## src/rtl/seq_core_decode.sv

```systemverilog
// Decode stage of a small 3-stage sequencer: splits the instruction register, resolves
// load-use hazards against stage 3, drives the fetch controls and registers the stage-3 packet.
module seq_core_decode #(
  parameter int A_SIZE = 10,
  parameter int D_SIZE = 32
) (
  input  logic              clk,
  input  logic              rst,
  input  logic [15:0]       ir,
  output logic [2:0]        rf_addr1,
  output logic [2:0]        rf_addr2,
  input  logic [D_SIZE-1:0] rf_data1,
  input  logic [D_SIZE-1:0] rf_data2,
  output logic              r2_pc_halt,
  output logic              r2_pc_load,
  output logic              r2_pc_loadr,
  output logic              r2_pc_flush,
  output logic [A_SIZE-1:0] r2_pc_target,
  output logic [3:0]        r3_op,
  output logic [2:0]        r3_dest,
  output logic              r3_wen,
  output logic              r3_mem_read,
  output logic              r3_mem_write,
  output logic [D_SIZE-1:0] r3_op1,
  output logic [D_SIZE-1:0] r3_op2
);

  typedef enum logic [1:0] {RUN, STALL, HALTED} state_t;

  localparam logic [3:0] OP_LOADC = 4'h6;
  localparam logic [3:0] OP_LOAD  = 4'h7;
  localparam logic [3:0] OP_STORE = 4'h8;
  localparam logic [3:0] OP_JMP   = 4'h9;
  localparam logic [3:0] OP_JMPR  = 4'hA;
  localparam logic [3:0] OP_JMPRZ = 4'hB;
  localparam logic [3:0] OP_HALT  = 4'hF;

  state_t state_q, state_d;

  logic [3:0]        r3_op_q, r3_op_d;
  logic [2:0]        r3_dest_q, r3_dest_d;
  logic              r3_wen_q, r3_wen_d;
  logic              r3_mrd_q, r3_mrd_d;
  logic              r3_mwr_q, r3_mwr_d;
  logic [D_SIZE-1:0] r3_op1_q, r3_op1_d;
  logic [D_SIZE-1:0] r3_op2_q, r3_op2_d;

  logic [3:0]        op;
  logic [2:0]        d, s1, s2;
  logic [7:0]        imm8;
  logic [5:0]        off6;
  logic              use_s1, use_s2, hazard;
  logic [A_SIZE-1:0] rel_target;

  assign op         = ir[15:12];
  assign d          = ir[11:9];
  assign s1         = ir[8:6];
  assign s2         = ir[5:3];
  assign imm8       = ir[7:0];
  assign off6       = ir[5:0];
  assign rf_addr1   = s1;
  assign rf_addr2   = s2;
  assign rel_target = {{(A_SIZE-6){off6[5]}}, off6};

  always_comb begin
    use_s1 = 1'b0;
    use_s2 = 1'b0;
    case (op)
      4'h1, 4'h2, 4'h3, 4'h4, 4'h5, OP_STORE: begin
        use_s1 = 1'b1;
        use_s2 = 1'b1;
      end
      OP_LOAD, OP_JMP, OP_JMPRZ: use_s1 = 1'b1;
      default: ;
    endcase
  end

  assign hazard = r3_wen_q && ((use_s1 && (r3_dest_q == s1)) || (use_s2 && (r3_dest_q == s2)));

  // STALL shares the RUN decode path: the bubble now in stage 3 guarantees no hazard.
  always_comb begin
    state_d      = state_q;
    r2_pc_halt   = 1'b0;
    r2_pc_load   = 1'b0;
    r2_pc_loadr  = 1'b0;
    r2_pc_flush  = 1'b0;
    r2_pc_target = '0;
    r3_op_d      = '0;
    r3_dest_d    = '0;
    r3_wen_d     = 1'b0;
    r3_mrd_d     = 1'b0;
    r3_mwr_d     = 1'b0;
    r3_op1_d     = '0;
    r3_op2_d     = '0;
    if (!rst) begin
      case (state_q)
        RUN, STALL: begin
          state_d = RUN;
          if (hazard) begin
            r2_pc_halt = 1'b1;
            state_d    = STALL;
          end else if (op == OP_HALT) begin
            r2_pc_halt = 1'b1;
            state_d    = HALTED;
          end else if (op == OP_JMP) begin
            r2_pc_load   = 1'b1;
            r2_pc_flush  = 1'b1;
            r2_pc_target = rf_data1[A_SIZE-1:0];
          end else if (op == OP_JMPR || op == OP_JMPRZ) begin
            if (op == OP_JMPR || rf_data1 == '0) begin
              r2_pc_loadr  = 1'b1;
              r2_pc_flush  = 1'b1;
              r2_pc_target = rel_target;
            end
          end else begin
            r3_op_d   = op;
            r3_dest_d = d;
            r3_wen_d  = (op >= 4'h1) && (op <= OP_LOAD);
            r3_mrd_d  = (op == OP_LOAD);
            r3_mwr_d  = (op == OP_STORE);
            r3_op1_d  = rf_data1;
            r3_op2_d  = (op == OP_LOADC) ? {{(D_SIZE-8){1'b0}}, imm8} : rf_data2;
          end
        end
        HALTED: r2_pc_halt = 1'b1;
        default: state_d = RUN;
      endcase
    end
  end

  always_ff @(posedge clk) begin
    if (rst) begin
      state_q   <= RUN;
      r3_op_q   <= '0;
      r3_dest_q <= '0;
      r3_wen_q  <= 1'b0;
      r3_mrd_q  <= 1'b0;
      r3_mwr_q  <= 1'b0;
      r3_op1_q  <= '0;
      r3_op2_q  <= '0;
    end else begin
      state_q   <= state_d;
      r3_op_q   <= r3_op_d;
      r3_dest_q <= r3_dest_d;
      r3_wen_q  <= r3_wen_d;
      r3_mrd_q  <= r3_mrd_d;
      r3_mwr_q  <= r3_mwr_d;
      r3_op1_q  <= r3_op1_d;
      r3_op2_q  <= r3_op2_d;
    end
  end

  assign r3_op        = r3_op_q;
  assign r3_dest      = r3_dest_q;
  assign r3_wen       = r3_wen_q;
  assign r3_mem_read  = r3_mrd_q;
  assign r3_mem_write = r3_mwr_q;
  assign r3_op1       = r3_op1_q;
  assign r3_op2       = r3_op2_q;

endmodule

```

## config.mk

```make
export PLATFORM = asap7
export DESIGN_NAME = seq_core_decode
export DESIGN_NICKNAME = d
export VERILOG_FILES = /design/src/rtl/seq_core_decode.sv
export SDC_FILE = /design/constraint.sdc
export NUM_CORES = 1
export LEC_CHECK = 0
export ABC_AREA = 1
export ABC_CLOCK_PERIOD_IN_PS = 710
export BUFFER_PORTS_ARGS = -buffer_cell BUFx2_ASAP7_75t_R
export CORE_MARGIN = 2
export CORE_UTILIZATION = 52
export CORNER = WC
export CTS_CLUSTER_DIAMETER = 8
export DETAILED_ROUTE_END_ITERATION = 8
export GPL_ROUTABILITY_DRIVEN = 0
export PLACE_DENSITY = 0.87
export SLEW_MARGIN = 20
export SYNTH_ARGS = -nofsm -noshare
export SYNTH_HDL_FRONTEND = slang
export SYNTH_SLANG_ARGS = --single-unit
```

## constraint.sdc

```tcl
# times in ps, capacitances in fF
create_clock -name clk -period 710 [get_ports clk]
set_clock_uncertainty 20 [all_clocks]
set_input_delay 71 -clock clk [delete_from_list [all_inputs] [get_ports clk]]
set_output_delay 71 -clock clk [all_outputs]
set_load 2 [all_outputs]
```

## asap7_excerpts/config.mk

```make
# Some lines of asap7/config.mk
# The design's config.mk overrides what is set with ?=.
export DONT_USE_CELLS          = *x1p*_ASAP7* *xp*_ASAP7*
export DONT_USE_CELLS          += SDF* ICG*
export IO_PLACER_H             ?= M4
export IO_PLACER_V             ?= M5
export PLACE_DENSITY ?= 0.60
export MIN_ROUTING_LAYER       ?= M2
export MIN_CLK_ROUTING_LAYER   ?= M4
export MAX_ROUTING_LAYER       ?= M7
```

## asap7_excerpts/tech.lef

```lef
# Some lines of asap7/lef/asap7_tech_1x_201209.lef
LAYER M1
  TYPE ROUTING ;
  DIRECTION VERTICAL ;
  PITCH 0.036 ;
  WIDTH 0.018 ;
END M1
LAYER M2
  TYPE ROUTING ;
  DIRECTION HORIZONTAL ;
  WIDTH 0.018 ;
  PITCH 0.045 0.036 ;
END M2
LAYER M3
  TYPE ROUTING ;
  DIRECTION VERTICAL ;
  PITCH 0.036 ;
  WIDTH 0.018 ;
END M3
LAYER M4
  TYPE ROUTING ;
  DIRECTION HORIZONTAL ;
  PITCH 0.048 ;
  WIDTH 0.024 ;
END M4
LAYER M5
  TYPE ROUTING ;
  DIRECTION VERTICAL ;
  PITCH 0.048 ;
  WIDTH 0.024 ;
END M5
LAYER M6
  TYPE ROUTING ;
  DIRECTION HORIZONTAL ;
  PITCH 0.064 ;
  WIDTH 0.032 ;
END M6
LAYER M7
  TYPE ROUTING ;
  DIRECTION VERTICAL ;
  PITCH 0.064 ;
  WIDTH 0.032 ;
  TYPE ROUTING ;
  DIRECTION VERTICAL ;
END M7
# Some lines of asap7/lef/asap7sc7p5t_28_R_1x_220121a.lef
SITE asap7sc7p5t
  CLASS CORE ;
  SIZE 0.054 BY 0.270 ;
END asap7sc7p5t
```

## asap7_excerpts/setRC.tcl

```tcl
# Some lines of asap7/setRC.tcl
# Resistance in kohm and capacitance in fF, per um of wire. Final timing uses extracted values instead.
set_layer_rc -layer M2 -resistance 4.62311E-02 -capacitance 1.84542E-01
set_layer_rc -layer M3 -resistance 3.63251E-02 -capacitance 1.53955E-01
set_layer_rc -layer M4 -resistance 2.03083E-02 -capacitance 1.89434E-01
set_layer_rc -layer M5 -resistance 1.93005E-02 -capacitance 1.71593E-01
set_layer_rc -layer M6 -resistance 1.18619E-02 -capacitance 1.76146E-01
set_layer_rc -layer M7 -resistance 1.25311E-02 -capacitance 1.47030E-01
set_wire_rc -signal -resistance 3.23151E-02 -capacitance 1.73323E-01
set_wire_rc -clock -resistance 5.13971E-02 -capacitance 1.44549E-01
```

## asap7_excerpts/cells.lib

```liberty
/* Parts of the Liberty data used for synthesis and timing (excerpt, values as in the source).
   Cells: for some kinds of gate, the type with the most instances after synthesis of the first run.
   Some cells of the worst setup path after synthesis of the first run are included. Some of that
   path's arcs have their delay table, in full. Of an arc's conditions, only those that set its
   delay on the path are kept. The other tables are samples, cut to their first index points. All
   files have the units and conditions of the first. Other cells, attributes and tables are omitted.
   */
/* asap7/lib/NLDM/asap7sc7p5t_INVBUF_RVT_SS_nldm_220122.lib.gz */
library (asap7sc7p5t_INVBUF_RVT_SS_nldm_211120) {
  delay_model : table_lookup;
  capacitive_load_unit (1,ff);
  leakage_power_unit : "1pW";
  time_unit : "1ps";
  voltage_unit : "1V";
  input_threshold_pct_fall : 50;
  input_threshold_pct_rise : 50;
  nom_temperature : 100;
  nom_voltage : 0.63;
  output_threshold_pct_fall : 50;
  output_threshold_pct_rise : 50;
  slew_lower_threshold_pct_fall : 10;
  slew_lower_threshold_pct_rise : 10;
  slew_upper_threshold_pct_fall : 90;
  slew_upper_threshold_pct_rise : 90;
  operating_conditions (PVT_0P63V_100C) {
    process : 1;
    temperature : 100;
    voltage : 0.63;
  }
  power_lut_template (power_template_7x7_x1) {
    variable_1 : input_transition_time;
    variable_2 : total_output_net_capacitance;
  }
  cell (INVx1_ASAP7_75t_R) {
    area : 0.04374;
    leakage_power () {
      value : 707.158;
    }
    pin (Y) {
      direction : output;
      function : "!A";
      internal_power () {
        related_pin : "A";
        rise_power (power_template_7x7_x1) {
          index_1 ("5, 10, 20");
          index_2 ("0.72, 1.44");
          values ( \
            "0.0958784, 0.0973585", \
            "0.0931376, 0.0952473", \
            "0.0899971, 0.0914557" \
          );
        }
      }
    }
    pin (A) {
      direction : input;
      capacitance : 0.578766;
      rise_capacitance : 0.578766;
      fall_capacitance : 0.578112;
    }
  }
}
/* asap7/lib/NLDM/asap7sc7p5t_OA_RVT_SS_nldm_211120.lib.gz */
library (asap7sc7p5t_OA_RVT_SS_nldm_211120) {
  lu_table_template (delay_template_7x7_x1) {
    variable_1 : input_net_transition;
    variable_2 : total_output_net_capacitance;
  }
  cell (OAI21x1_ASAP7_75t_R) {
    area : 0.11664;
    pin (Y) {
      direction : output;
      function : "(!A1 * !A2) + (!B)";
      timing () {
        related_pin : "A1";
        timing_sense : negative_unate;
        timing_type : combinational;
        cell_rise (delay_template_7x7_x1) {
          index_1 ("5, 10, 20, 40, 80, 160, 320");
          index_2 ("0.72, 1.44, 2.88, 5.76, 11.52, 23.04, 46.08");
          values ( \
            "15.1121, 19.7883, 28.9971, 47.2945, 83.7666, 156.639, 302.286", \
            "16.5229, 21.1769, 30.4519, 48.7132, 85.1922, 158.079, 303.734", \
            "19.5484, 24.2141, 33.5061, 51.8059, 88.3018, 161.168, 306.681", \
            "24.8917, 30.4295, 39.6214, 58.0573, 94.6198, 167.424, 312.977", \
            "31.8561, 39.0261, 51.4414, 71.398, 107.616, 180.421, 324.972", \
            "40.9658, 50.5657, 66.8712, 93.0214, 134.208, 206.731, 351.596", \
            "53.2179, 65.57, 86.8311, 121.583, 175.307, 259.489, 403.246" \
          );
        }
      }
    }
    pin (A1) {
      direction : input;
      capacitance : 1.02824;
      rise_capacitance : 1.02824;
      fall_capacitance : 1.01848;
    }
    pin (A2) {
      direction : input;
      capacitance : 0.874367;
      rise_capacitance : 0.874367;
      fall_capacitance : 0.872499;
    }
    pin (B) {
      direction : input;
      capacitance : 1.16756;
      rise_capacitance : 1.16664;
      fall_capacitance : 1.16756;
    }
  }
}
/* asap7/lib/NLDM/asap7sc7p5t_SEQ_RVT_SS_nldm_220123.lib */
library (asap7sc7p5t_SEQ_RVT_SS_nldm_220123) {
  power_lut_template (passive_power_template_7x1) {
    variable_1 : input_transition_time;
  }
  cell (DFFHQNx1_ASAP7_75t_R) {
    area : 0.2916;
    leakage_power () {
      value : 3148.24;
    }
    pin (QN) {
      direction : output;
      function : "IQN";
    }
    pin (CLK) {
      direction : input;
      capacitance : 0.446638;
      rise_capacitance : 0.446567;
      fall_capacitance : 0.446638;
      internal_power () {
        when : "(!D * !QN)";
        fall_power (passive_power_template_7x1) {
          index_1 ("5, 10");
          values ( \
            "0.451302, 0.449199" \
          );
        }
      }
    }
    pin (D) {
      direction : input;
      capacitance : 0.524726;
      rise_capacitance : 0.524726;
      fall_capacitance : 0.518657;
    }
    ff (IQN,IQNN) {
      clocked_on : "CLK";
      next_state : "!D";
    }
  }
}
/* asap7/lib/NLDM/asap7sc7p5t_SIMPLE_RVT_SS_nldm_211120.lib.gz */
library (asap7sc7p5t_SIMPLE_RVT_SS_nldm_211120) {
  lu_table_template (delay_template_7x7_x1) {
    variable_1 : input_net_transition;
    variable_2 : total_output_net_capacitance;
  }
  cell (AND4x1_ASAP7_75t_R) {
    area : 0.10206;
    leakage_power () {
      value : 1383.4;
    }
    pin (Y) {
      direction : output;
      function : "(A * B * C * D)";
    }
    pin (A) {
      direction : input;
      capacitance : 0.553061;
      rise_capacitance : 0.552403;
      fall_capacitance : 0.553061;
    }
    pin (B) {
      direction : input;
      capacitance : 0.510941;
      rise_capacitance : 0.510941;
      fall_capacitance : 0.502132;
    }
    pin (C) {
      direction : input;
      capacitance : 0.507309;
      rise_capacitance : 0.507309;
      fall_capacitance : 0.496968;
    }
    pin (D) {
      direction : input;
      capacitance : 0.526481;
      rise_capacitance : 0.526481;
      fall_capacitance : 0.514802;
    }
  }
  cell (NAND2x1_ASAP7_75t_R) {
    area : 0.08748;
    pin (Y) {
      direction : output;
      function : "(!A) + (!B)";
      timing () {
        related_pin : "B";
        timing_sense : negative_unate;
        timing_type : combinational;
        cell_fall (delay_template_7x7_x1) {
          index_1 ("5, 10, 20, 40, 80, 160, 320");
          index_2 ("0.72, 1.44, 2.88, 5.76, 11.52, 23.04, 46.08");
          values ( \
            "9.04854, 12.295, 18.7377, 31.3295, 56.5121, 106.926, 207.685", \
            "10.6959, 13.9157, 20.2713, 32.9274, 58.1465, 108.504, 209.284", \
            "13.6523, 17.3212, 23.6727, 36.3268, 61.5266, 111.892, 212.49", \
            "17.6222, 22.6604, 30.5918, 43.5317, 68.4885, 118.522, 219.377", \
            "22.5577, 29.4689, 40.4363, 56.6554, 82.4762, 132.469, 232.882", \
            "28.3729, 38.0318, 53.0942, 75.6394, 108.877, 159.779, 261.03", \
            "34.65, 47.8183, 68.7592, 99.8869, 144.873, 213.552, 318.866" \
          );
        }
      }
    }
    pin (A) {
      direction : input;
      capacitance : 0.924899;
      rise_capacitance : 0.924899;
      fall_capacitance : 0.89242;
    }
    pin (B) {
      direction : input;
      capacitance : 0.924444;
      rise_capacitance : 0.924352;
      fall_capacitance : 0.924444;
    }
  }
  cell (XOR2x2_ASAP7_75t_R) {
    area : 0.16038;
    pin (Y) {
      direction : output;
      function : "(A * !B) + (!A * B)";
      timing () {
        related_pin : "A";
        timing_sense : positive_unate;
        timing_type : combinational;
        when : "!B";
        cell_fall (delay_template_7x7_x1) {
          index_1 ("5, 10, 20, 40, 80, 160, 320");
          index_2 ("1.44, 2.88, 5.76, 11.52, 23.04, 46.08, 92.16");
          values ( \
            "39.8352, 45.4082, 54.4166, 69.8652, 98.5067, 154.591, 266.287", \
            "41.1186, 46.6898, 55.6935, 71.1532, 99.8011, 155.88, 267.567", \
            "43.9556, 49.5256, 58.5288, 73.9917, 102.651, 158.723, 270.423", \
            "50.4115, 55.9178, 64.9187, 80.3782, 109.038, 165.118, 276.803", \
            "61.8452, 67.5368, 76.4102, 91.9969, 120.786, 176.875, 288.549", \
            "77.5574, 83.5765, 93.1046, 109.014, 137.993, 194.148, 305.75", \
            "98.5988, 105.341, 115.534, 132.032, 161.177, 217.725, 329.271" \
          );
        }
      }
    }
    pin (A) {
      direction : input;
      capacitance : 0.847255;
      rise_capacitance : 0.783507;
      fall_capacitance : 0.847255;
    }
    pin (B) {
      direction : input;
      capacitance : 0.901156;
      rise_capacitance : 0.901156;
      fall_capacitance : 0.893152;
    }
  }
}
```

### Word-level counts from Yosys, hierarchy flattened

Cells that the tools add are included.

* $lt $le $gt $ge: 2
* reductions and logical operators: 14
* multiplexer cells: 34
* equal/unequal tests: 16
* bitwise operators: 1

Operators by type and width (number)
* 10-bit two-way mux: 7
* 32-bit logical NOT: 1
* 1-bit two-way mux: 22
* 4-bit equality test, second input constant: 5
* 4-bit by 3-bit equality test with 1-bit output, second input constant: 4
* 6-bit OR reduction: 2
* 9-bit OR reduction: 1
* 4-bit by 2-bit equality test with 1-bit output, second input constant: 2
* 8-bit two-way mux: 1
* 7-bit OR reduction: 1
* 3-bit equality test: 2
* 4-bit by 1-bit equality test with 1-bit output, second input constant: 1
* 4-bit by 1-bit >= comparator with 1-bit output, second input constant: 1
* 4-bit by 3-bit less-or-equal comparator with 1-bit output, second input constant: 1
* 1-bit logical AND: 4
* 2-bit two-way mux: 2
* 2-bit one-hot mux with 2 select lines: 1
* 1-bit logical OR: 3
* 2-bit by 1-bit equality test with 1-bit output, second input constant: 1
* 2-bit equality test, second input constant: 1
* 2-bit logical NOT: 1
* 1-bit one-hot mux with 2 select lines: 1
* 2-bit OR reduction: 1
* 1-bit NOT: 1

* logic and storage cells: 76
* bits in registers: 76
* input port bits: 82
* output and inout port bits: 94

### Logic depth before layout (Yosys ltp)

Gate-level depths: netlist of the first run.

* depth after elaboration: 9
* gate-level depth with buffers: 8
* gate-level depth less buffers: 7

### Least setup slack after synthesis of the first run

Ideal clock, no wire load.

* path kind: reg-to-output
* from: register r3_dest_q[1] (netlist: r3_dest[1])
* to: output r2_pc_target[0]
* data arrival time: 364.3 ps
* slack: 254.7 ps
* path buffers: 1
* required time: 619.0 ps
* stages on the path, launching flop included: 8
* cells stage by stage: DFFHQNx1 -> XOR2x2 -> NAND2x1 -> NOR3x1 -> OAI21x1 -> NAND2x1 -> BUFx6f -> AOI21x1

* longest elaborated chain between the ends: 7
* elaborated cells on any way between the ends: 9
* classes of those cells: eq/ne (2); mux (3); reduce/logical (4)

Ends and longest elaborated chain
* start: declaration: line 41 `logic [2:0] r3_dest_q, r3_dest_d;`
* start signal: assignment: line 144 `r3_dest_q <= r3_dest_d;`
* 3-bit equality test: line 78 `assign hazard = r3_wen_q && ((use_s1 && (r3_dest_q == s1)) || (use_s2 && (r3_dest_q == s2)));`
* 1-bit logical AND: line 78
* 1-bit logical OR (*): line 78
* 1-bit logical AND (*): line 78
* 10-bit two-way mux (*): line 99 `if (hazard) begin`
* 10-bit two-way mux (*): line 96 `case (state_q)`
* 10-bit two-way mux (*): line 95 `if (!rst) begin`
* end: declaration: line 18 `output logic [A_SIZE-1:0] r2_pc_target,`

Mark *: on every way between the ends. The rest lies on a longest branch, timed or not.

### Final worst setup path of the first run

* from: register r3_dest_q[0] (netlist: r3_dest[0])
* to: output r2_pc_halt

* longest elaborated chain between the ends: 7
* elaborated cells on any way between the ends: 9
* classes of those cells: eq/ne (2); mux (3); reduce/logical (4)

Ends and longest elaborated chain
* 3-bit equality test: line 78
* 1-bit logical AND: line 78
* 1-bit logical OR (*): line 78
* 1-bit logical AND (*): line 78
* 1-bit two-way mux (*): line 99
* 1-bit one-hot mux with 2 select lines (*): line 96
* 1-bit two-way mux (*): line 95
* end: declaration: line 14 `output logic r2_pc_halt,`

Marks and branches as above.

### Cells and area after synthesis of the first run, for the excerpt's cell types

Cells by type
* INVx1: number 106, area 4.636 sq um
* DFFHQNx1: number 76, area 22.162 sq um
* AND4x1: number 38, area 3.878 sq um
* NAND2x1: number 21, area 1.837 sq um
* XOR2x2: number 6, area 0.962 sq um
* OAI21x1: number 3, area 0.350 sq um
* types not in the excerpt (19): number 135, area 15.338 sq um
* total: number 385, area 49.164 sq um

### Cell delays on the worst setup path before layout of the first run

Ideal clock, no wire load.

* path kind: reg-to-output
* clock arrival at the launching flip-flop: 0.0 ps

Arc by arc
* DFFHQNx1: arc CLK->QN, edges rise->fall, input transition 0.0 ps, fanout 3, load capacitance 2.27 fF, arc delay 83.0 ps, output arrival 83.0 ps
* XOR2x2: arc A->Y, edges fall->fall, input transition 48.7 ps, fanout 1, load capacitance 0.89 fF, arc delay 50.8 ps, output arrival 133.8 ps
* NAND2x1: arc A->Y, edges fall->rise, input transition 16.5 ps, fanout 1, load capacitance 1.16 fF, arc delay 22.0 ps, output arrival 155.8 ps
* NOR3x1: arc B->Y, edges rise->fall, input transition 27.8 ps, fanout 1, load capacitance 1.02 fF, arc delay 23.8 ps, output arrival 179.6 ps
* OAI21x1: arc A1->Y, edges fall->rise, input transition 28.4 ps, fanout 3, load capacitance 4.51 fF, arc delay 46.5 ps, output arrival 226.1 ps
* NAND2x1: arc B->Y, edges rise->fall, input transition 75.7 ps, fanout 6, load capacitance 5.98 fF, arc delay 56.3 ps, output arrival 282.4 ps
* BUFx6f: arc A->Y, edges fall->fall, input transition 70.3 ps, fanout 10, load capacitance 10.64 fF, arc delay 52.0 ps, output arrival 334.3 ps
* AOI21x1: arc B->Y, edges fall->rise, input transition 26.9 ps, fanout 1, load capacitance 2.00 fF, arc delay 30.0 ps, output arrival 364.3 ps

* data arrival time: 364.3 ps
* required time: 619.0 ps
* slack: 254.7 ps

==> impl_metrics.ini, run 1 <==
[run_status]
outcome = finished clean

[routing]
wire_per_inst_um = 2.07
via_count = 4554
drt_iter0_markers = 92
viasPerCell = 5.98
drc_errors = 0
firstDrtPassIters = 4
routed_wl_um = 1580
ant_nets = 0

[clocking]
clock_path_buffers = 2
clock-sinks = 76
post-cts-setup-buffer-count = 0
htree_levels = 3
clkTransAtPathRegs_ps = 65
root_buffer = BUFx2
cts_buffers = 9
clkLatencyLatePin_ps = 99
cts_tree = built

[die]
rows = 35
initial_core_util_pct = 53.8
die_x_um = 13.7
die-area_um2 = 188
ios = 176
die_h_um = 13.7
core_um2 = 91.3

[timing]
tightest_slew_ps = 207
fin_crit_sh_pct = 92.2
slew_viol_final = 0
fin_crit_ps = 655
finalSetupTns_ps = 0
relSlewSlack_pct = 35.2
rsz0062_at_grt = false
setup_viol = 0
hold_viol = 0
max_freq_mhz = 1530

[pwr]
p_leak_nw = 876
switching_share_pct = 28.5
power_frac_seq_pct = 45.2
p_int_mw = 0.171
power_mw = 0.240
p_per_area_nw_per_um2 = 3230
power_frac_comb_pct = 23.3
pwr-share-clk_pct = 31.5
p_sw_mw = 0.0684
peakVddDrop_mv = 1.50

[global_routing]
grt_max_degree = 38
grt_pass1_wl_um = 2330
grt_pass1_vias = 4484
track_usage_pct = 9.55
grt_overflow = 0

[synthesis]
synth_top_area_share_pct = 45.1
ys_ff_latch = 76
synthCells = 385
yosysTopAreaCell = DFFHQNx1
synthTopCellsByCount = INVx1 (106), DFFHQNx1 (76), AND4x1 (38)
synth_cell_types = 25
synthFlopType = DFFHQNx1
avgSynthCellArea_um2 = 0.128
synthesis.nets = 467
syn-cell-area_um2 = 49.2
async_reset_ff_share_pct = 0
ys_seq_area_share_pct = 45.1
synth_area_leaders = DFFHQNx1 (45%), INVx1 (9.4%), NOR3x1 (8.2%)
yosysWarnings = 1
yosysMostFrequentCell = INVx1

[critical_path]
cp-start-kind = flop
critPathKind = reg -> out
required_ps = 619
crit_arrival_ps = 564
critical_path_peak_fanout = 37
end_kind = output pin

[cells_and_area]
fillers = 370
n_antenna_cell = 0
fin_area_um2 = 74.3
drive_above_1_share_pct = 51.3
nets = 769
syn_to_final_growth_pct = 51.2

[place]
dp_hpwl_um = 1060
dpl_cell_area_um2 = 62.0
portBuffers = 175

[min_path]
hp-class = in -> reg

[flow_run]
cap_violations = 0
-- cell usage in the layout (no fill, tap or decap), types with 3 or more instances in the layout --
cell	count
NAND3x1	7
AND4x1	38
DFFHQNx1	76
NAND2x1	21
INVx1	106
NOR3x1	25
BUFx2	322
OR4x1	4
AND2x2	3
NOR2x1	31
OA21x2	8
OAI21x1	3
AOI21x1	20
XOR2x2	6
-- flip-flops by register name (all words and copies together) (netlist names) --
signal / flops
state_q: 2
r3_mem_read: 1
r3_op2: 32
r3_op: 4
r3_mem_write: 1
r3_op1: 32
r3_wen: 1
r3_dest: 3
-- metal layers --
layer | routed length (um) | part of all wire, % | GRT usage (%) | vias up
M1 | - | - | - | 1784
M2 | 469 | 30 | 16.5 | 2245
M3 | 774 | 49 | 20.1 | 391
M7 | 0 | 0 | 0 | -
M4 | 204 | 13 | 4.74 | 134
M5 | 131 | 8.3 | 5.19 | 0
M6 | 0 | 0 | 0 | 0
-- final timing paths --
kind / cells past startpoint / slack, ps / to / startpoint
hold / removal: 3 / 7 / state_q[1]$_SDFFE_PP0N_ / rst
setup reg to reg: 7 / 215 / r3_op2[22]$_SDFF_PP0_ / r3_dest[0]$_SDFF_PP0_
setup / recovery: 8 / 55 / r2_pc_halt / r3_dest[0]$_SDFF_PP0_
hold reg to reg: 1 / 75 / state_q[1]$_SDFFE_PP0N_ / state_q[0]$_SDFFE_PP0N_
-- cells by family (layout without fill, tap and decap cells) --
group / count (synthesis) / after routing / share of synthesized area, %
and+or+nand+nor: 135 / 135 / 30.5
buffers and inverters: 134 / 441 / 14.6
DFF: 76 / 76 / 45.1
AOI/OAI and AO/OA: 34 / 34 / 7.83
xor gates and xnor gates: 6 / 6 / 1.96
-- power groups by stage --
| stage | clock network [mW] | logic (mW) | registers, mW |
|---|---|---|---|
| 4_1_cts | 0.0753 | 0.0535 | 0.108 |
| 2_1_floorplan | 0 | 0.0279 | 0.112 |
| 3_5_place_dp | 0 | 0.0446 | 0.112 |
| 5_1_grt | 0.0788 | 0.0585 | 0.109 |
| 3_3_place_gp | 0 | 0.0440 | 0.112 |
| 6_report | 0.0755 | 0.0559 | 0.108 |
-- repair_timing --
action	4_1_cts	5_1_grt
setup endpoints to repair	0	1
resized for setup	0	1
hold buffers	118	17
endpoints found under the hold margin	71	17
-- per-stage QoR --
| stage | std cells | util [%] | hold WS [ps] | worst slack (ps) |
|---|---|---|---|---|
| global route | 762 | 81.4 | 0.618 | 22.4 |
| detailed placement | 609 | 67.9 | 82.5 | 110 |
| CTS | 743 | 79.8 | 0.284 | 26.3 |
| floorplan | 385 | - | 55.2 | 255 |
| finish | 762 | 81.4 | 6.74 | 55.0 |
| global placement | 609 | 67.9 | 82.6 | 117 |
-- critical path: stages, from the launching register on --
cell	delay, ps
DFFHQNx1	108
XOR2x2	54
NAND3x1	27
AOI21x1	20
OAI21x1	42
BUFx3	95
INVx1	42
AO21x1	41
BUFx2	35
-- area by class of cell --
type | count | area (um^2) | share of cell area, %
clock buffers | 12 | 1.65 | 2.22
clock inverters | 4 | 0.598 | 0.804
inverters | 107 | 4.69 | 6.31
multi-input cells | 175 | 19.8 | 26.7
flip-flops and latches | 76 | 22.2 | 29.8
well taps | 70 | 2.04 | 2.75
repair buffers | 318 | 23.4 | 31.4
(Power assumes the default switching activity.)
==> run 2: changes to the inputs <==
--- a/config.mk
+++ b/config.mk
@@ -9,12 +9,13 @@
 export ABC_CLOCK_PERIOD_IN_PS = 710
 export BUFFER_PORTS_ARGS = -buffer_cell BUFx2_ASAP7_75t_R
 export CORE_MARGIN = 2
-export CORE_UTILIZATION = 52
+export CORE_UTILIZATION = 54
 export CORNER = WC
+export CTS_BUF_LIST = BUFx8_ASAP7_75t_R
 export CTS_CLUSTER_DIAMETER = 8
 export DETAILED_ROUTE_END_ITERATION = 8
 export GPL_ROUTABILITY_DRIVEN = 0
-export PLACE_DENSITY = 0.87
+export PLACE_DENSITY = 0.89
 export SLEW_MARGIN = 20
 export SYNTH_ARGS = -nofsm -noshare
 export SYNTH_HDL_FRONTEND = slang
==> run 2 against run 1 <==
Compared with the run above:
- clock power up 5.2%
- sequential share of layout area rose by 3.9 points
- power shrank 2.4%
- largest power group unchanged
- clock-buffer cell count decreased by 2
- global-route usage shrank 1.4 points
- sequential cell count unchanged
- utilization shrank 5.6 points
- critical path type unchanged
- first-iteration DRC count is 8.7% lower
- via count decreased by 17%
- non-clock buffer count is 119 lower
- die area is 2.6% lower
- worst setup slack improved by 0.58 ps
==> impl_metrics.ini, run 2 (synthesized netlist as in run 1, its figures left out) <==
[min_path]
hold_end = r3_op1[29]$_SDFF_PP0_
worstHoldPathCells = 2
worst_hold_startpoint = rf_data1[29]
hp-class = in -> reg

[timing]
holdWs_ps = 1.27
tightest_slew_ps = 213
finalSetupTns_ps = 0
setup_viol = 0
relSlewSlack_pct = 33.3
hold_viol = 0
fin_ws_ps = 55.6
fin_crit_sh_pct = 92.2
fin_crit_ps = 654
max_freq_mhz = 1530
slew_viol_final = 0
rsz0062_at_grt = false

[flow_run]
cap_violations = 0

[global_routing]
grt_pass1_vias = 3648
grt_max_degree = 38
track_usage_pct = 8.12
grt_overflow = 0
grt_pass1_wl_um = 1850

[cells_and_area]
final_cells = 641
layout_commonest_cell = BUFx2
nets = 650
fillers = 397
fin_area_um2 = 65.8
syn_to_final_growth_pct = 33.8
drive_above_1_share_pct = 41.2
mostFrequentLayoutCells = BUFx2 (197), INVx1 (106), DFFHQNx1 (76)
fin_util_pct = 75.8
n_antenna_cell = 0

[die]
die_x_um = 13.5
rows = 34
initial_core_util_pct = 56.7
ios = 176
core_um2 = 86.8
die-area_um2 = 183
die_h_um = 13.5

[critical_path]
cp-start-kind = flop
path_cells = XOR2x2, NAND3x1, AOI21x1, OAI21x1, BUFx2, INVx1, AO21x1, BUFx2
timing.rr.end = r3_op2[28]$_SDFF_PP0_
crit_arrival_ps = 563
critPathSlowestCell = BUFx2
r2r_slack_ps = 201
rr_worst_depth = 7
crit_family = buffers and inverters
slowest_delay_ps = 122
critPathKind = reg -> out
rr_startpoint = r3_dest[0]$_SDFF_PP0_
critical_path_peak_fanout = 37
cp_common_cell = BUFx2
required_ps = 619
crit_buf_inv = 3
end_kind = output pin

[routing]
firstDrtPassIters = 4
ant_nets = 0
drt_iter0_markers = 84
drc_errors = 0
viasPerCell = 5.92
routed_wl_um = 1280
via_count = 3795
wire_per_inst_um = 2.00

[clocking]
root_buffer = BUFx8
clock-sinks = 76
cts_tree = built
clkLatencyLatePin_ps = 75
clock_path_buffers = 2
cts_resized = 0
clkTransAtPathRegs_ps = 25
post-cts-setup-buffer-count = 0
cts_buffers = 9
htree_levels = 3

[pwr]
power_frac_comb_pct = 19.5
p_per_area_nw_per_um2 = 3560
power_frac_seq_pct = 46.6
p_leak_nw = 767
power_mw = 0.234
p_sw_mw = 0.0648
pwr-share-clk_pct = 33.9
peakVddDrop_mv = 1.41
switching_share_pct = 27.7
p_int_mw = 0.169

[run_status]
outcome = finished clean

[place]
post-place-ws_ps = 113
dpl_cell_area_um2 = 62.0
placed_cells = 607
portBuffers = 175
dp_hpwl_um = 1060
run 2: cell count changes in the layout (fill, tap and decap cells not counted), sizes merged:
cell  change
BUF     -121
INV       +2
run 2: per-layer routing:
layer | wire, um | up-vias | track usage, %
M7 | 0 | - | 0
M1 | - | 1546 | -
M2 | 384 | 1831 | 13.9
M3 | 566 | 287 | 15.4
M6 | 0 | 0 | 0
M4 | 185 | 131 | 5.26
M5 | 145 | 0 | 5.68
run 2: worst reg2reg max path: stages (launching register included):
cell	delay, ps
DFFHQNx1	97
XOR2x2	62
NAND3x1	20
AOI21x1	22
OAI21x1	32
NAND3x2	104
BUFx5	105
NOR3x1	38
run 2: worst max-delay path by stage:
stage                                from              end  slack, ps  cells after the start
floorplan           r3_dest[1]$_SDFF_PP0_  r2_pc_target[0]        255                      7
global placement                   ir[15]       r2_pc_halt        118                     10
detailed placement                 ir[15]       r2_pc_halt        113                     10
CTS                 r3_dest[1]$_SDFF_PP0_       r2_pc_halt         60                      8
global route        r3_dest[0]$_SDFF_PP0_       r2_pc_halt         31                      8
finish              r3_dest[0]$_SDFF_PP0_       r2_pc_halt         56                      8
run 2: power by group through the flow:
stage | clock network [mW] | logic, mW | registers, mW
floorplan | 0 | 0.0279 | 0.112
global placement | 0 | 0.0439 | 0.112
finish | 0.0794 | 0.0456 | 0.109
detailed placement | 0 | 0.0444 | 0.112
global route | 0.0834 | 0.0479 | 0.109
CTS | 0.0800 | 0.0450 | 0.109
run 2: repair_timing:
action | in CTS | in global routing
hold endpoints to repair | 5 | 13
setup endpoints to repair | 0 | 0
hold buffers | 5 | 13
run 2: cell type report:
| cell class | count | area [um^2] | area share [%] |
|---|---|---|---|
| Clock buffer | 10 | 1.75 | 2.66 |
| Clock inverter | 6 | 0.773 | 1.17 |
| Inverter | 107 | 4.69 | 7.14 |
| Multi-Input combinational cell | 175 | 19.8 | 30.1 |
| Sequential cell | 76 | 22.2 | 33.7 |
| Tap cell | 68 | 1.98 | 3.01 |
| Timing Repair Buffer | 199 | 14.6 | 22.2 |
==> run 3: changes to the inputs <==
==> config.mk (replaced) <==
export PLATFORM = asap7
export DESIGN_NAME = seq_core_decode
export DESIGN_NICKNAME = d
export VERILOG_FILES = /design/src/rtl/seq_core_decode.sv
export SDC_FILE = /design/constraint.sdc
export NUM_CORES = 1
export LEC_CHECK = 0
export ABC_CLOCK_PERIOD_IN_PS = 710
export CORE_MARGIN = 2
export CORE_UTILIZATION = 55
export CORNER = WC
export CTS_BUF_LIST = BUFx8_ASAP7_75t_R
export CTS_CLUSTER_DIAMETER = 8
export DETAILED_ROUTE_END_ITERATION = 8
export DONT_BUFFER_PORTS = 1
export GPL_ROUTABILITY_DRIVEN = 0
export PLACE_DENSITY = 0.73
export SLEW_MARGIN = 20
export SYNTH_ARGS = -nofsm -noshare
export SYNTH_HDL_FRONTEND = slang
export SYNTH_SLANG_ARGS = --single-unit
==> run 3 against run 2 <==
Compared with the run above:
- hold slack barely moved
- utilization down 7.9 points
- final area down 17%
- sequential cell count did not move
- critical path depth decreased by 3
- critical path type unchanged
- largest power group unchanged
==> impl_metrics.ini, run 3 <==
[timing]
fin_crit_ps = 589
max_freq_mhz = 1700
fin_ws_ps = 121
tightest_slew_ps = 211
hold_viol = 0
setup_viol = 0
slew_viol_final = 0
fin_crit_sh_pct = 83.0
relSlewSlack_pct = 34.0
holdWs_ps = 1.26
finalSetupTns_ps = 0
rsz0062_at_grt = false

[critical_path]
crit_family = simple AND/OR/NAND/NOR gates
critical_path_peak_fanout = 12
end_kind = output pin
timing.rr.end = r3_op2[21]$_SDFF_PP0_
r2r_slack_ps = 177
critPathSlowestCell = DFFHQNx1
critPathKind = reg -> out
rr_startpoint = r3_dest[1]$_SDFF_PP0_
cp-start-kind = flop
required_ps = 619
path_cells = XNOR2x2, OR4x1, AO21x1, AND3x1, AO32x1
crit_arrival_ps = 498
crit_buf_inv = 0
rr_worst_depth = 7
slowest_delay_ps = 95

[min_path]
hp-class = in -> reg
worst_hold_startpoint = rf_data1[12]
worstHoldPathCells = 2
hold_end = r3_op1[12]$_SDFF_PP0_

[synthesis]
synthCells = 346
synth_top_area_share_pct = 48.3
synthFlopType = DFFHQNx1
synthTopCellsByCount = INVx1 (80), DFFHQNx1 (76), AND3x1 (43)
yosysMostFrequentCell = INVx1
async_reset_ff_share_pct = 0
synth_area_leaders = DFFHQNx1 (48%), AND3x1 (8.2%), INVx1 (7.6%)
ys_ff_latch = 76
ys_seq_area_share_pct = 48.3
yosysTopAreaCell = DFFHQNx1
synthesis.nets = 428
synth_cell_types = 25
syn-cell-area_um2 = 45.9
avgSynthCellArea_um2 = 0.133
yosysWarnings = 1

[routing]
drc_errors = 0
ant_nets = 0
viasPerCell = 6.76
via_count = 3435
firstDrtPassIters = 4
wire_per_inst_um = 2.48
drt_iter0_markers = 161
routed_wl_um = 1260

[pwr]
peakVddDrop_mv = 1.45
p_leak_nw = 645
switching_share_pct = 24.0
p_sw_mw = 0.0532
pwr-share-clk_pct = 34.9
p_per_area_nw_per_um2 = 4040
power_frac_comb_pct = 15.7
power_frac_seq_pct = 49.4
p_int_mw = 0.168

[die]
die_x_um = 13.1
core_um2 = 80.8
die-area_um2 = 173
die_h_um = 13.1
initial_core_util_pct = 56.8
rows = 33
ios = 176

[place]
portBuffers = 0
post-place-ws_ps = 196
dp_hpwl_um = 898

[cells_and_area]
fillers = 377
seq_area_um2 = 22.2
multiInputGateArea_um2 = 15.9
syn_to_final_growth_pct = 19.6
drive_above_1_share_pct = 43.0
layout_commonest_cell = BUFx2
mostFrequentLayoutCells = BUFx2 (120), INVx1 (81), DFFHQNx1 (76)
nets = 520
n_antenna_cell = 0

[global_routing]
track_usage_pct = 8.32
grt_max_degree = 43
grt_overflow = 0
grt_pass1_wl_um = 1790
grt_pass1_vias = 3197

[clocking]
root_buffer = BUFx8
clock-sinks = 76
clkLatencyLatePin_ps = 75
cts_buffers = 9
clkTransAtPathRegs_ps = 24
clock_path_buffers = 2
cts_tree = built
post-cts-setup-buffer-count = 0
htree_levels = 3

[flow_run]
cap_violations = 0

[run_status]
outcome = finished clean
[run 3: cell types whose count changed in the layout (fill, tap and decap cells not counted), sizes merged, moves of 10 or more]
cell / previous run / this run
NAND2: 22 / 2
AO32: 0 / 11
NOR3: 25 / 0
NOR2: 31 / 4
AOI21: 20 / 0
AND2: 3 / 13
INV: 112 / 85
AND3: 2 / 52
AO21: 1 / 12
BUF: 209 / 133
[run 3: repair_timing]
item	in CTS	in global routing
endpoints found under the hold margin	66	29
gates resized for setup	0	0
hold buffers	86	29
[run 3: logic make-up after synthesis]
family,after synthesis,synth area share [%]
DFF,76,48.3
buffers and inverters,122,17.0
and+or+nand+nor,115,26.3
AOI/OAI and AO/OA,26,5.94
xor gates and xnor gates,7,2.45
[run 3: area by class of cell]
type | count | share of cell area, %
Multi-Input combinational cell | 148 | 29.0
Inverter | 81 | 6.48
Timing Repair Buffer | 122 | 16.6
Sequential cell | 76 | 40.4
Tap cell | 66 | 3.51
Clock inverter | 4 | 0.558
Clock buffer | 11 | 3.51
[run 3: worst max-delay path by stage]
stage / startpoint / end / slack (ps) / depth (start not counted)
CTS: r3_dest[0]$_SDFF_PP0_ / r2_pc_target[9] / 120 / 5
floorplan: r3_dest[1]$_SDFF_PP0_ / r2_pc_target[0] / 220 / 7
detailed placement: r3_dest[0]$_SDFF_PP0_ / r3_op2[30]$_SDFF_PP0_ / 196 / 6
global route: r3_dest[1]$_SDFF_PP0_ / r2_pc_target[9] / 107 / 5
global placement: rf_data1[17] / r2_pc_target[9] / 197 / 5
finish: r3_dest[1]$_SDFF_PP0_ / r2_pc_target[7] / 121 / 5
[run 3: through the flow]
step	total power, mW	instances	util, %	cell area, um^2
after global routing	0.228	508	67.9	54.9
final	0.222	508	67.9	54.9
after global placement	0.138	376	54.4	43.9
after detailed placement	0.138	376	54.4	43.9
after floorplan	0.141	346	-	45.9
after CTS	0.220	477	64.9	52.4
[run 3: worst register-to-register path, stage by stage, from the launching register on]
cell      delay, ps
DFFHQNx1         97
XNOR2x2          52
OR4x1            26
AO21x1           39
AND4x1           56
BUFx2           106
AND4x2           92
BUFx2            29
[run 3: power groups by stage]
| stage | Clock (mW) | Sequential, mW | Combinational, mW |
|---|---|---|---|
| detailed placement | 0 | 0.113 | 0.0254 |
| finish | 0.0773 | 0.110 | 0.0347 |
| global placement | 0 | 0.113 | 0.0252 |
| CTS | 0.0780 | 0.110 | 0.0323 |
| global route | 0.0821 | 0.110 | 0.0364 |
| floorplan | 0 | 0.113 | 0.0280 |
[run 3: layer usage]
| metal | wire (um) | up-vias | global-route usage, % |
|---|---|---|---|
| M1 | - | 1291 | - |
| M2 | 323 | 1645 | 12.4 |
| M3 | 563 | 361 | 16.2 |
| M4 | 209 | 138 | 6.70 |
| M5 | 163 | 0 | 5.85 |
| M6 | 0 | 0 | 0 |
| M7 | 0 | - | 0 |
